## src/rtl/uart_tx_fifo_pkg.sv

```systemverilog
// Shared UART constants and the transmit-side FSM state type.
// Latency/backpressure: none (declarations only).
package uart_pkg;

  localparam int UART_DATA_W   = 8;
  localparam int TICKS_PER_BIT = 16;

  typedef enum logic [1:0] {
    ST_IDLE  = 2'd0,
    ST_START = 2'd1,
    ST_WAIT  = 2'd2
  } tx_state_t;

  function automatic logic state_busy(input tx_state_t s);
    return s != ST_IDLE;
  endfunction

endpackage

```

## src/rtl/uart_tx_fifo_if.sv

```systemverilog
// Host write port plus transmitter handshake, bundled for uart_tx_fifo.
// master = host/transmitter side, slave = the buffering block.
interface uart_tx_fifo_if #(
  parameter int DATA_W     = 8,
  parameter int DEPTH_LOG2 = 4
) ();

  logic                  wr_en;
  logic [DATA_W-1:0]     wr_data;
  logic                  full;
  logic                  empty;
  logic [DEPTH_LOG2:0]   level;
  logic                  tx_start;
  logic [DATA_W-1:0]     tx_data;
  logic                  tx_done_tick;
  logic                  busy;
  logic                  ovf;
  logic                  ovf_clr;

  modport master (
    output wr_en, wr_data, tx_done_tick, ovf_clr,
    input  full, empty, level, tx_start, tx_data, busy, ovf
  );

  modport slave (
    input  wr_en, wr_data, tx_done_tick, ovf_clr,
    output full, empty, level, tx_start, tx_data, busy, ovf
  );

endinterface

```

## src/rtl/uart_sync_fifo.sv

```systemverilog
// Synchronous FIFO: registered level/flags, combinational head read; 1-cycle push-to-visible.
// Push while full and pop while empty are ignored; full is judged before any same-cycle pop.
module uart_sync_fifo #(
  parameter int DATA_W     = 8,
  parameter int DEPTH_LOG2 = 4
) (
  input  logic                 clk,
  input  logic                 reset_n,
  input  logic                 push,
  input  logic [DATA_W-1:0]    wr_data,
  input  logic                 pop,
  output logic [DATA_W-1:0]    rd_data,
  output logic [DEPTH_LOG2:0]  level,
  output logic                 full,
  output logic                 empty
);

  localparam int DEPTH = 1 << DEPTH_LOG2;
  localparam logic [DEPTH_LOG2:0] FULL_LEVEL = (DEPTH_LOG2 + 1)'(DEPTH);

  logic [DATA_W-1:0]     mem [DEPTH];
  logic [DEPTH_LOG2-1:0] wr_ptr;
  logic [DEPTH_LOG2-1:0] rd_ptr;
  logic                  push_ok;
  logic                  pop_ok;

  assign full    = (level == FULL_LEVEL);
  assign empty   = (level == '0);
  assign push_ok = push && !full;
  assign pop_ok  = pop && !empty;
  assign rd_data = mem[rd_ptr];

  // Storage is deliberately left out of reset.
  always_ff @(posedge clk) begin
    if (push_ok) begin
      mem[wr_ptr] <= wr_data;
    end
  end

  always_ff @(posedge clk or negedge reset_n) begin
    if (!reset_n) begin
      wr_ptr <= '0;
      rd_ptr <= '0;
      level  <= '0;
    end else begin
      if (push_ok) begin
        wr_ptr <= wr_ptr + 1'b1;
      end
      if (pop_ok) begin
        rd_ptr <= rd_ptr + 1'b1;
      end
      case ({push_ok, pop_ok})
        2'b10:   level <= level + 1'b1;
        2'b01:   level <= level - 1'b1;
        default: level <= level;
      endcase
    end
  end

endmodule

```

## src/rtl/uart_tx_fifo.sv

```systemverilog
// Byte FIFO feeding a UART transmitter one frame at a time; tx_start one edge after the pop edge.
// Host drops words when full (sticky ovf only with UART_TX_FIFO_OVF_EN); tx_data held through each frame.
module uart_tx_fifo
  import uart_pkg::*;
#(
  parameter int DATA_W     = UART_DATA_W,
  parameter int DEPTH_LOG2 = 4
) (
  input  logic              clk,
  input  logic              reset_n,
  uart_tx_fifo_if.slave     bus
);

  tx_state_t             state;
  tx_state_t             state_next;
  logic                  pop;
  logic [DATA_W-1:0]     fifo_rd_data;
  logic [DEPTH_LOG2:0]   fifo_level;
  logic                  fifo_full;
  logic                  fifo_empty;
  logic [DATA_W-1:0]     tx_data_q;

  uart_sync_fifo #(
    .DATA_W     (DATA_W),
    .DEPTH_LOG2 (DEPTH_LOG2)
  ) u_fifo (
    .clk     (clk),
    .reset_n (reset_n),
    .push    (bus.wr_en),
    .wr_data (bus.wr_data),
    .pop     (pop),
    .rd_data (fifo_rd_data),
    .level   (fifo_level),
    .full    (fifo_full),
    .empty   (fifo_empty)
  );

  always_ff @(posedge clk or negedge reset_n) begin
    if (!reset_n) begin
      state <= ST_IDLE;
    end else begin
      state <= state_next;
    end
  end

  // tx_done_tick only matters in WAIT; it is dropped in IDLE and START.
  always_comb begin
    state_next = state;
    case (state)
      ST_IDLE:  if (!fifo_empty) state_next = ST_START;
      ST_START: state_next = ST_WAIT;
      ST_WAIT:  if (bus.tx_done_tick) state_next = ST_IDLE;
      default:  state_next = ST_IDLE;
    endcase
  end

  always_comb begin
    pop          = (state == ST_IDLE) && !fifo_empty;
    bus.tx_start = (state == ST_START);
    bus.busy     = state_busy(state);
  end

  // The transmitter samples data bits live, so this register only moves on the pop edge.
  always_ff @(posedge clk or negedge reset_n) begin
    if (!reset_n) begin
      tx_data_q <= '0;
    end else if (pop) begin
      tx_data_q <= fifo_rd_data;
    end
  end

  assign bus.tx_data = tx_data_q;
  assign bus.level   = fifo_level;
  assign bus.full    = fifo_full;
  assign bus.empty   = fifo_empty;

`ifdef UART_TX_FIFO_OVF_EN
  logic ovf_q;

  // A rejected push in the same cycle as a clear keeps the flag set.
  always_ff @(posedge clk or negedge reset_n) begin
    if (!reset_n) begin
      ovf_q <= 1'b0;
    end else if (bus.wr_en && fifo_full) begin
      ovf_q <= 1'b1;
    end else if (bus.ovf_clr) begin
      ovf_q <= 1'b0;
    end
  end

  assign bus.ovf = ovf_q;
`else
  assign bus.ovf = 1'b0;
`endif

endmodule

```

## src/flat_wrapper.sv

```systemverilog
// flat-port wrapper written by rule: the top's interface ports become plain ports
module uart_tx_fifo_flat import uart_pkg::*;
#(
  parameter int DATA_W     = UART_DATA_W,
  parameter int DEPTH_LOG2 = 4
)
  (clk, reset_n, bus_wr_en, bus_wr_data, bus_tx_done_tick, bus_ovf_clr, bus_full, bus_empty, bus_level, bus_tx_start, bus_tx_data, bus_busy, bus_ovf);
  uart_tx_fifo_if #(.DATA_W(DATA_W), .DEPTH_LOG2(DEPTH_LOG2)) bus_i ();
  input  logic clk;
  input  logic reset_n;
  input wire logic [$bits(bus_i.wr_en)-1:0] bus_wr_en;
  input wire logic [$bits(bus_i.wr_data)-1:0] bus_wr_data;
  input wire logic [$bits(bus_i.tx_done_tick)-1:0] bus_tx_done_tick;
  input wire logic [$bits(bus_i.ovf_clr)-1:0] bus_ovf_clr;
  output wire logic [$bits(bus_i.full)-1:0] bus_full;
  output wire logic [$bits(bus_i.empty)-1:0] bus_empty;
  output wire logic [$bits(bus_i.level)-1:0] bus_level;
  output wire logic [$bits(bus_i.tx_start)-1:0] bus_tx_start;
  output wire logic [$bits(bus_i.tx_data)-1:0] bus_tx_data;
  output wire logic [$bits(bus_i.busy)-1:0] bus_busy;
  output wire logic [$bits(bus_i.ovf)-1:0] bus_ovf;
  assign bus_i.wr_en = bus_wr_en;
  assign bus_i.wr_data = bus_wr_data;
  assign bus_i.tx_done_tick = bus_tx_done_tick;
  assign bus_i.ovf_clr = bus_ovf_clr;
  assign bus_full = bus_i.full;
  assign bus_empty = bus_i.empty;
  assign bus_level = bus_i.level;
  assign bus_tx_start = bus_i.tx_start;
  assign bus_tx_data = bus_i.tx_data;
  assign bus_busy = bus_i.busy;
  assign bus_ovf = bus_i.ovf;
  uart_tx_fifo #(.DATA_W(DATA_W), .DEPTH_LOG2(DEPTH_LOG2)) u_core (.clk(clk), .reset_n(reset_n), .bus(bus_i));
endmodule
```

## config.mk

```make
export PLATFORM = asap7
export DESIGN_NAME = uart_tx_fifo_flat
export DESIGN_NICKNAME = d
export VERILOG_FILES = /design/src/rtl/uart_tx_fifo_pkg.sv /design/src/rtl/uart_tx_fifo_if.sv /design/src/rtl/uart_sync_fifo.sv /design/src/rtl/uart_tx_fifo.sv /design/src/flat_wrapper.sv
export SDC_FILE = /design/constraint.sdc
export NUM_CORES = 1
export LEC_CHECK = 0
export BUFFER_PORTS_ARGS = -buffer_cell BUFx2_ASAP7_75t_R
export CORE_UTILIZATION = 60
export CORNER = WC
export CTS_BUF_LIST = BUFx4_ASAP7_75t_R BUFx8_ASAP7_75t_R BUFx16f_ASAP7_75t_R
export DETAILED_ROUTE_END_ITERATION = 10
export GPL_TIMING_DRIVEN = 1
export PLACE_DENSITY = 0.8
export SYNTH_ARGS = -nofsm -noshare
export SYNTH_HDL_FRONTEND = slang
export SYNTH_SLANG_ARGS = --single-unit
```

## constraint.sdc

```tcl
# times in ps, capacitances in fF
create_clock -name clk -period 1060 [get_ports clk]
set_input_delay 212 -clock clk [delete_from_list [all_inputs] [get_ports clk]]
set_output_delay 212 -clock clk [all_outputs]
set_load 5 [all_outputs]
```

# After elaboration in Yosys (flattened, before gate mapping)
# Memories as Yosys holds them, arrays and structs flattened. A register that Yosys moved wholly into a read port is not among the register bits.
# Cells that the tools add are included.
dict set report classes {
  reduce_logical 11
  mux 6
  addsub 4
  eq_ne 7
}
# op n
set op_table {}
lappend op_table {{one-hot mux 5 bit (2 select lines)} 1}
lappend op_table {{adder 4 x 1 -> 4 bit (second input constant)} 2}
lappend op_table {{one-hot mux 2 bit (3 select lines)} 1}
lappend op_table {{adder 5 x 1 -> 5 bit (second input constant)} 1}
lappend op_table {{equality test 5 bit (second input constant)} 1}
lappend op_table {{logical NOT 5 bit} 1}
lappend op_table {{subtractor 5 x 1 -> 5 bit (second input constant)} 1}
lappend op_table {{equality test 2 x 1 -> 1 bit (second input constant)} 2}
lappend op_table {{equality test 2 bit (second input constant)} 2}
lappend op_table {{2-to-1 mux 2 bit} 2}
lappend op_table {{inequality test 2 bit (second input constant)} 2}
lappend op_table {{nonzero test 2 bit} 2}
lappend op_table {{logical AND 1 bit} 3}
lappend op_table {{logical NOT 1 bit} 3}
lappend op_table {{logical NOT 2 bit} 1}
lappend op_table {{2-to-1 mux 1 bit} 2}
lappend op_table {{AND reduction 2 bit} 1}
dict set report word_totals {
  inputBits 13
  output_inout_bits 18
  elab_cells 33
  mem_bits_rw 128
  ff_bits 15
  n_memories 1
}
# memory depth word_bits read_ports rd_ports_with_merged_regs write_ports line_no
set mem_list {}
lappend mem_list {u_core.u_fifo.mem 16 8 1 1 1 uart_sync_fifo.sv:21} ;# logic [DATA_W-1:0] mem [DEPTH];

# Longest topological paths before layout
# Gate-level depths: netlist of the first run.
dict set report logic_depth {
  ltp_word 6
  depth_mapped 9
  depth_no_buf 8
}

# Cells and area by module
# A second synthesis of the first run with hierarchy kept.
dict set report hier_totals {
  hier_cells 806
  hier_area_um2 106.230
}
# module area_each_um2 n_inst cells_each seq_area_each_um2
set by_module_without_submodules {}
lappend by_module_without_submodules {uart_sync_fifo 99.246 1 759 42.253}
lappend by_module_without_submodules {uart_tx_fifo 6.984 1 47 3.791}

# Worst setup path before layout of the first run
# OpenSTA, ideal clock, no wires.
dict set report synth_path {
  path_kind {input to register}
  startpoint {in bus_wr_en}
  endpoint {reg u_core.u_fifo.level[2]}
  required_time_ps 1025.5
  path_stages 8
  path_slack_ps 534.4
  path_buffers 1
  setup_time_ps 34.5
  arrival_time_ps 491.1
  path_cell_list {INVx1 -> OA211x2 -> BUFx3 -> FAx1 -> INVx1 -> AND3x1 -> AO21x1 -> XNOR2x2}
}
dict set report synth_via {
  elab_chain_len 3
  word_cells_on_any_way 5
  classes_between {eq/ne: 2; mux: 1; reduce/logical: 2}
}
# element line_no
set synth_rtl {}
lappend synth_rtl {{start, declared} flat_wrapper.sv:11} ;# input wire logic [$bits(bus_i.wr_en)-1:0] bus_wr_en;
lappend synth_rtl {{logical AND 1 bit *} uart_sync_fifo.sv:29} ;# assign push_ok = push && !full;
lappend synth_rtl {{equality test 2 x 1 -> 1 bit or equality test 2 bit (tied branches)} uart_sync_fifo.sv:52} ;# case ({push_ok, pop_ok})
lappend synth_rtl {{one-hot mux 5 bit (2 select lines) or nonzero test 2 bit (tied branches)} --}
lappend synth_rtl {{end signal, assigned} uart_sync_fifo.sv:53} ;# 2'b10: level <= level + 1'b1;
lappend synth_rtl {{end signal, assigned} uart_sync_fifo.sv:54} ;# 2'b01: level <= level - 1'b1;
lappend synth_rtl {{end signal, assigned} uart_sync_fifo.sv:55} ;# default: level <= level;
lappend synth_rtl {{end, declared} uart_sync_fifo.sv:13} ;# output logic [DEPTH_LOG2:0] level,
# Mark *: on every way between the ends. The rest lies on a longest branch, timed or not.
# A chain may end at the register's enable or synchronous reset.

# Worst setup path in the final report of the first run
dict set report layout_path {
  startpoint {reg u_core.u_fifo.level[2]}
  endpoint {out bus_full}
}
dict set report layout_via {
  elab_chain_len 1
}
# element line_no
set layout_rtl {}
lappend layout_rtl {{equality test 5 bit} uart_sync_fifo.sv:27} ;# assign full = (level == FULL_LEVEL);
lappend layout_rtl {{end, declared} flat_wrapper.sv:15} ;# output wire logic [$bits(bus_i.full)-1:0] bus_full;
# No other way between the ends.

==> results of run 1 <==
[cell families (layout without fill, tap and decap cells)]
family	after synthesis	after routing	share of synthesized area, %
and+or+nand+nor	254	254	23.0
AOI/OAI and AO/OA	238	238	22.9
DFF	151	151	44.2
buffers and inverters	103	109	8.12
xor gates and xnor gates	10	10	1.54
other	2	24	0.0839
adders and majority gates	1	1	0.196
[sequential cells by signal, summed over array words and instances, names as in the netlist]
register and cells:
u_core.bus.tx_data 8, u_core.state 2, u_core.u_fifo.level 5, u_core.u_fifo.mem 128
u_core.u_fifo.rd_ptr 4, u_core.u_fifo.wr_ptr 4
[final cells by class]
cell class | count | area [µm²]
tap | 96 | 2.80
fill | 825 | 58.2
clock buffer | 26 | 7.46
multi-input combinational | 503 | 49.7
timing repair buffer | 33 | 2.43
sequential | 151 | 46.0
inverter | 44 | 1.95
tie | 24 | 1.05
clock inverter | 6 | 0.452
[power by group]
part           total (W)  leakage [nW]  internal (W)  switching [W]
Combinational   0.000349           542      0.000187       0.000161
Clock           0.000179           168      0.000122      0.0000576
Sequential      0.000325           456      0.000264      0.0000599
[per-layer routing]
metal / track usage (%) / vias to the layer above / part of all wire (%)
M1: - / 2563 / -
M2: 25.0 / 3587 / 38
M3: 21.9 / 372 / 50
M4: 2.85 / 37 / 10
M5: 2.33 / 0 / 1.8
M6: 0 / 0 / 0
M7: 0 / - / 0
[worst min-delay path by stage]
| stage | to | slack [ps] | cells past startpoint |
|---|---|---|---|
| 2_1_floorplan | u_core.state[1]$_DFFE_PN0P_ | 86 | 1 |
| 3_3_place_gp | u_core.state[1]$_DFFE_PN0P_ | 88 | 1 |
| 3_5_place_dp | u_core.state[1]$_DFFE_PN0P_ | 90 | 1 |
| 4_1_cts | u_core.u_fifo.level[3]$_DFFE_PN0P_ | 84 | 1 |
| 5_1_grt | u_core.state[1]$_DFFE_PN0P_ | 81 | 3 |
| 6_report | u_core.u_fifo.level[3]$_DFFE_PN0P_ | 84 | 1 |
[worst max-delay path: stages, from the launching register on]
cell         delay (ps)
DFFASRHQNx1         112
AND4x2               87
AND2x2               40
BUFx2                40
[cells in the final DEF (no fill, tap or decap), types with 9 or more instances in the layout]
cell           n
AO21x1       159
DFFHQNx1     128
NOR2x1       126
AND2x2        54
INVx1         42
BUFx2         31
NAND2x1       26
DFFASRHQNx1   23
TIEHIx1       23
BUFx16f       21
OA211x2       17
AO221x1       16
AO21x2        13
OR3x1         10
XNOR2x2       10
OA21x2         9
OR2x2          9
[metrics by stage]
| step | utilization, % | instances |
|---|---|---|
| 2_1_floorplan | - | 781 |
| 3_3_place_gp | 61.1 | 851 |
| 3_5_place_dp | 61.1 | 851 |
| 4_1_cts | 65.8 | 883 |
| 5_1_grt | 65.8 | 883 |
| 6_report | 65.8 | 883 |
==> out/qor.txt, run 1 <==
Initial core utilization - 61.3%
Largest net degree at the start of global routing - 45
Post-synthesis cell type count - 34
Hold Path Class - in -> async
Die area - 230 µm²
Worst-path clk slew - 22 ps
DR vias/cell - 7.43
Clock Skew - 12.3 ps
Antenna diodes - 0
Worst setup SP type - flop
Worst r2r src - u_core.u_fifo.rd_ptr[0]$_DFFE_PN0P_
Final Hold Fails - 0
Power density cells - 7620 nW/µm²
Crit path time final - 651 ps
VDD IR max - 2350 µV
Final worst slack - 409 ps
Design area - 112 µm²
Area leader, netlist - DFFHQNx1
Detailed Place HPWL - 1260 µm
Die Y - 15.2 µm
Power Total - 0.000853 W
Port Buf Inserts - 28
Synthesized flop and latch total - 151
Final GP Congestion - 0.585
DRC - 0
First-pass GRT wire length - 3110 µm
Synth-to-layout area growth - 7.29%
Outcome - complete, no violations
Sequential area share after synthesis - 44.2%
CP Data Required Time - 848 ps
DRT Pass-1 Iters - 4
Crit. Startpoint - u_core.u_fifo.level[2]$_DFFE_PN0P_
Worst skew pair latency - 158 ps
M4 wire length - 202 µm
Post-CTS Setup Bufs - 0
Share of layout cells above drive strength 1 - 24.4%
Antenna violation net count after detailed routing - 0
Worst relative slew slack - 25.2%
Fin nets - 788
Reg-to-Reg End - u_core.bus.tx_data[2]$_DFFE_PN0P_
Vias in the first global route - 6089
# rows - 48
Synthesized instance count - 759
Max-cap viol count - 0
Gr usage total - 10.7%
Initial drt markers - 162
Measured slew at the worst slew-check pin - 239 ps
Synth top cells by count - AO21x1, DFFHQNx1, NOR2x1, AND2x2, INVx1
Placed Area - 104 µm²
Top-count cell post-synth - AO21x1
DR vias - 6559
Warnings from Yosys - 1
Max Freq - 1.54 GHz
Async S/R FF share, synth - 15.2%
RSZ-0062 raised after global routing - false
CTS tree - done
Tcrit/Tclk final - 61.4%
Hold_buf cts - 0
Placeable Area - 170 µm²
Lkg Pwr - 1170 nW
Sink Count - 151
Ys flop type - DFFHQNx1
Max Root-Sink Buffers - 2
Worst path arrival time - 439 ps
CP Capture Point - bus_full
Setup violations, final - 0
Hold slack - 83.5 ps
Worst-path fanout max - 7
M3 WL - 985 µm
Routed len/inst - 2.23 µm
Sum Neg Setup Slack - 0 ps
Die width - 15.2 µm
Top cell type's share of synthesized area - 35.8%
Reg2reg path depth - 7
CTS Buf Count - 17
Crit path kind - reg -> out
GRT Residual Overflow - 0
Reg-to-reg slack, setup - 462 ps
Slew Viols, Final - 0
Root Buffer - BUFx4
Num ports - 31
M2 Wirelength - 741 µm
Critical path capture point type - output pin
Synth top area cells - DFFHQNx1, AO21x1, NOR2x1, DFFASRHQNx1, AND2x2
H-tree level count - 4
Avg Synthesized Cell Area - 0.137 µm²
Pre-CTS WS - 462 ps
Synth Cell Area - 104 µm²
Resized cells post-CTS - 0
Routed WL - 1970 µm
Note: power is estimated with default switching activity, not from simulation.
==> inputs of run 2 (changes only) <==
- CORE_UTILIZATION: 60 -> 56
- PLACE_DENSITY: 0.8 -> 0.78
- clock period: 1060 -> 595 ps (I/O delays scaled with it)
==> run 2 against run 1 <==
Effect of this change:
- non-clock buffer count grew 8
- power grew 76%
- largest cell class unchanged
- worst hold slack lost 78 ps
- wire length grew 0.20%
==> out/qor.txt, run 2 (same netlist as run 1, synthesis figures left out) <==
Outcome - complete, no violations
CTS tree - done
Root Buffer - BUFx4
Routed len/inst - 2.20 µm (-1.0%)
Pre-CTS WS - 90.0 ps (-372 ps)
Final GP Congestion - 0.598 (+2.2%)
RSZ-0062 raised after global routing - false
Die Y - 15.6 µm (+3.0%)
Worst-path clk slew - 22 ps (about the same)
DRC - 0 (unchanged)
Lkg Pwr - 1160 nW (-0.30%)
CP peak stage delay - 111 ps (about the same)
Max Freq - 1.80 GHz
Crit path kind - reg -> out
CP Data Required Time - 476 ps (-372 ps)
Num ports - 31 (unchanged)
VDD IR max - 3470 µV (+47%)
Max reg flops - 128 (unchanged)
Routed WL - 1970 µm (+0.20%)
Initial drt markers - 171 (+5.6%)
Post-CTS Setup Bufs - 0 (unchanged)
Final Hold Fails - 0 (unchanged)
Gr usage total - 10.0% (-0.70 points)
Resized cells post-CTS - 0 (unchanged)
Sink Count - 151 (unchanged)
# rows - 50 (+4.2%)
Antenna diodes - 0 (unchanged)
Most common cell after layout, fill and taps aside - AO21x1
Slew Viols, Final - 0 (unchanged)
Hold slack - 5.10 ps (-78.4 ps)
Vias in the first global route - 6174 (+1.4%)
Hold_buf cts - 2 (+2)
Worst path arrival time - 438 ps (about the same)
Worst-path fanout max - 7 (unchanged)
CTS Buf Count - 17 (unchanged)
Antenna violation net count after detailed routing - 0 (unchanged)
Critical-path cell list - AND4x2, AND2x2, BUFx2
Post-layout util - 60.9% (-4.9 points)
Worst relative slew slack - 29.2% (+3.9 points)
Clock Skew - 13.8 ps (+1.44 ps)
Setup violations, final - 0 (unchanged)
Measured slew at the worst slew-check pin - 227 ps (-12.5 ps)
Port Buf Inserts - 28 (unchanged)
Largest net degree at the start of global routing - 83 (+84%)
Most frequent cells in the layout - AO21x1, DFFHQNx1, NOR2x1, AND2x2, INVx1
Design area - 112 µm² (about the same)
Worst setup SP type - flop
DRT Pass-1 Iters - 4 (unchanged)
H-tree level count - 4 (unchanged)
Placeable Area - 184 µm² (+8.0%)
Max Root-Sink Buffers - 2 (unchanged)
Largest delay share family, worst path - simple AND/OR/NAND/NOR gates
Reg with most FFs - u_core.u_fifo.mem
GRT Residual Overflow - 0 (unchanged)
M3 usage in global routing - 20.0% (-1.9 points)
Max-cap viol count - 0 (unchanged)
First-pass GRT wire length - 3150 µm (+1.5%)
Worst skew pair latency - 161 ps (+3 ps)
Fin nets - 796 (+1.0%)
Detailed Place HPWL - 1290 µm (+2.2%)
Synth-to-layout area growth - 7.33% (about the same)
GR Util M4 - 2.43% (-0.42 points)
Die area - 245 µm² (+6.2%)
CP max stage cell - DFFASRHQNx1
Crit path time final - 557 ps
Sum Neg Setup Slack - 0 ps (unchanged)
Placed Area - 105 µm² (+0.60%)
Initial core utilization - 56.8% (-4.6 points)
Power density cells - 13400 nW/µm² (+76%)
WP buf/inv - 1 (unchanged)
Final worst slack - 38.4 ps (-371 ps)
Hold Path Class - in -> async
Die width - 15.6 µm (+3.0%)
M2 usage - 24.1% (-0.87 points)
Share of layout cells above drive strength 1 - 25.1% (+0.67 points)
DR vias - 6699 (+2.1%)
Critical path capture point type - output pin
DR vias/cell - 7.49 (+0.88%)
GRT busiest layer - M2
Tcrit/Tclk final - 93.6%
## run 2: path summary, 6_finish.rpt
path | startpoint | endpoint | slack [ps] | cells after the start
worst max register to register | u_core.u_fifo.level[2]$_DFFE_PN0P_ | u_core.u_fifo.level[2]$_DFFE_PN0P_ | 84 | 8
min in group clk | bus_tx_done_tick | u_core.state[1]$_DFFE_PN0P_ | 13 | 4
max in group asynchronous | reset_n | u_core.u_fifo.rd_ptr[1]$_DFFE_PN0P_ | 527 | 2
worst max-delay path | u_core.u_fifo.level[2]$_DFFE_PN0P_ | bus_full | 38 | 3
worst min-delay path | reset_n | u_core.state[0]$_DFFE_PN0P_ | 5 | 2
worst min register to register | u_core.state[0]$_DFFE_PN0P_ | u_core.state[1]$_DFFE_PN0P_ | 91 | 1
## run 2: cell type report
cell class	count	area (µm²)
Clock buffer	22	6.47
Clock inverter	9	0.714
Fill cell	871	71.8
Inverter	44	1.95
Multi-Input combinational cell	503	49.7
Sequential cell	151	46.0
Tap cell	100	2.92
Tie cell	24	1.05
Timing Repair Buffer	41	3.09
## run 2: worst register-to-register path, stage delays in order, from the launching register on
cell         delay [ps]
DFFASRHQNx1         111
AND4x2               84
NAND2x1              23
OA211x2              72
FAx1                 55
INVx1                31
AND3x1               29
AO21x1               35
XNOR2x2              44
## run 2: metrics by stage
stage | total power (W) | instances
2_1_floorplan | 0.00114 | 781
6_report | 0.00150 | 894
3_3_place_gp | 0.00119 | 861
3_5_place_dp | 0.00120 | 861
4_1_cts | 0.00150 | 894
5_1_grt | 0.00155 | 894
## run 2: per-layer routing
| layer | vias up | wire length (µm) |
|---|---|---|
| M7 | - | 0 |
| M6 | 0 | 0 |
| M5 | 0 | 36 |
| M4 | 53 | 214 |
| M3 | 401 | 986 |
| M2 | 3667 | 732 |
| M1 | 2578 | - |
## run 2: where the power goes
group          internal (W)  total (W)  switching, W
combinational      0.000337   0.000637      0.000299
clock              0.000193   0.000297      0.000104
sequential         0.000471   0.000568     0.0000965
total               0.00100    0.00150      0.000499
==> inputs of run 3 (changes only) <==
- MAX_ROUTING_LAYER: unset -> M5
==> run 3 against run 2 <==
Effect of this change:
- via count increased by 0.96%
- register-to-register slack barely moved
- largest cell class unchanged
- critical path depth is the same
- highest routed layer unchanged
- flip-flop and latch count is the same
- critical path type unchanged
==> out/qor.txt, run 3 (same netlist as run 1, synthesis figures left out) <==
H-tree level count - 4 (unchanged)
Placeable Area - 184 µm² (unchanged)
Antenna violation net count after detailed routing - 0 (unchanged)
Routed WL - 1980 µm (+0.36%)
Num ports - 31 (unchanged)
DR vias - 6763 (+0.96%)
Max reg flops - 128 (unchanged)
Tcrit/Tclk final - 93.3% (-0.22 points)
Die area - 245 µm² (unchanged)
Final Hold Fails - 0 (unchanged)
Post-CTS Setup Bufs - 0 (unchanged)
Slew Viols, Final - 0 (unchanged)
Max Freq - 1.80 GHz (+0.23%)
Root Buffer - BUFx4
Initial core utilization - 56.8% (unchanged)
Worst-path fanout max - 7 (unchanged)
Routed len/inst - 2.21 µm (+0.24%)
Sink Count - 151 (unchanged)
Lkg Pwr - 1150 nW (-1.1%)
M4 wire length - 208 µm (-2.8%)
Share of layout cells above drive strength 1 - 25.2% (+0.094 points)
GRT Residual Overflow - 0 (unchanged)
Worst skew pair latency - 159 ps (-2 ps)
Die width - 15.6 µm (unchanged)
Most frequent cells in the layout - AO21x1, DFFHQNx1, NOR2x1, AND2x2, INVx1
Max-cap viol count - 0 (unchanged)
Hold_buf cts - 2 (unchanged)
VDD IR max - 3810 µV (+10%)
Most common cell after layout, fill and taps aside - AO21x1
CP Data Required Time - 476 ps (about the same)
RSZ-0062 raised after global routing - false
Outcome - complete, no violations
Initial drt markers - 148 (-13%)
Fin nets - 796 (unchanged)
DRC - 0 (unchanged)
Setup violations, final - 0 (unchanged)
Worst relative slew slack - 26.7% (-2.5 points)
Crit path time final - 555 ps (-1.30 ps)
Resized cells post-CTS - 0 (unchanged)
Die Y - 15.6 µm (unchanged)
DR vias/cell - 7.56 (+0.84%)
First-pass GRT wire length - 3130 µm (-0.67%)
Detailed Place HPWL - 1300 µm (+0.32%)
Final GP Congestion - 0.648 (+8.4%)
DRT Pass-1 Iters - 4 (unchanged)
Largest net degree at the start of global routing - 83 (unchanged)
Antenna diodes - 0 (unchanged)
Vias in the first global route - 6182 (+0.13%)
Sum Neg Setup Slack - 0 ps (unchanged)
# rows - 50 (unchanged)
Pre-CTS WS - 92.9 ps (+2.90 ps)
Reg with most FFs - u_core.u_fifo.mem
Worst path arrival time - 436 ps (about the same)
Final worst slack - 39.7 ps (+1.30 ps)
Hold Path Class - in -> async
M2 Wirelength - 740 µm (+1.1%)
Post-layout util - 60.9% (about the same)
Max Root-Sink Buffers - 2 (unchanged)
Synth-to-layout area growth - 7.26% (about the same)
Power density cells - 13300 nW/µm² (-1.2%)
Clock Skew - 11.4 ps (-2.33 ps)
Worst-path clk slew - 22 ps (about the same)
CTS Buf Count - 17 (unchanged)
Worst setup SP type - flop
Crit path kind - reg -> out
Hold slack - 7.89 ps (+2.78 ps)
CTS tree - done
Port Buf Inserts - 28 (unchanged)
M3 WL - 987 µm (+0.10%)
Critical path capture point type - output pin
Gr usage total - 13.1% (+3.1 points)
Measured slew at the worst slew-check pin - 235 ps (+7.98 ps)
## run 3: changes by cell type in the layout (fill, tap and decap cells not counted), sizes merged
| cell | before | now |
|---|---|---|
| BUF | 63 | 60 |
| CKINVDC | 0 | 2 |
| INV | 53 | 55 |
## run 3: metrics by stage
| step | area [µm²] | std cells | power [W] |
|---|---|---|---|
| 3_5_place_dp | 105 | 861 | 0.00120 |
| 6_report | 112 | 895 | 0.00148 |
| 3_3_place_gp | 105 | 861 | 0.00119 |
| 5_1_grt | 112 | 895 | 0.00153 |
| 4_1_cts | 112 | 895 | 0.00148 |
| 2_1_floorplan | 105 | 781 | 0.00114 |
## run 3: path summary, 6_finish.rpt
check / from / end / slack (ps) / cells after the start
min: reset_n / u_core.state[0]$_DFFE_PN0P_ / 8 / 2
min reg2reg: u_core.state[0]$_DFFE_PN0P_ / u_core.state[1]$_DFFE_PN0P_ / 90 / 1
max reg2reg: u_core.u_fifo.level[2]$_DFFE_PN0P_ / u_core.u_fifo.mem[2][6]$_DFFE_PP_ / 83 / 5
max in group asynchronous: reset_n / u_core.bus.tx_data[4]$_DFFE_PN0P_ / 526 / 2
max: u_core.u_fifo.level[2]$_DFFE_PN0P_ / bus_full / 40 / 3
min in group clk: bus_tx_done_tick / u_core.state[1]$_DFFE_PN0P_ / 15 / 4
## run 3: worst max-delay path, cell delays in order (launching register included)
cell and delay, ps:
DFFASRHQNx1 113, AND4x2 84, AND2x2 39, BUFx2 40
## run 3: report_power, final
part           internal, W  leakage (nW)  switching (W)  total (W)
Sequential        0.000471           456      0.0000974   0.000569
Clock             0.000170           139       0.000108   0.000278
Combinational     0.000338           555       0.000298   0.000636
## run 3: final cells by class
cell class | count | area, µm²
Timing Repair Buffer | 41 | 3.09
Clock buffer | 19 | 5.51
Tie cell | 24 | 1.05
Inverter | 44 | 1.95
Sequential cell | 151 | 46.0
Clock inverter | 13 | 1.60
Multi-Input combinational cell | 503 | 49.7
Fill cell | 879 | 71.9
Tap cell | 100 | 2.92
## run 3: per-layer routing
layer / part of all wire [%] / GRT usage (%) / up-vias
M3: 50 / 20.3 / 419
M2: 37 / 24.1 / 3717
M4: 11 / 2.16 / 48
M1: - / - / 2579
M6: 0 / - / 0
M5: 2.0 / 2.23 / 0
M7: 0 / - / -
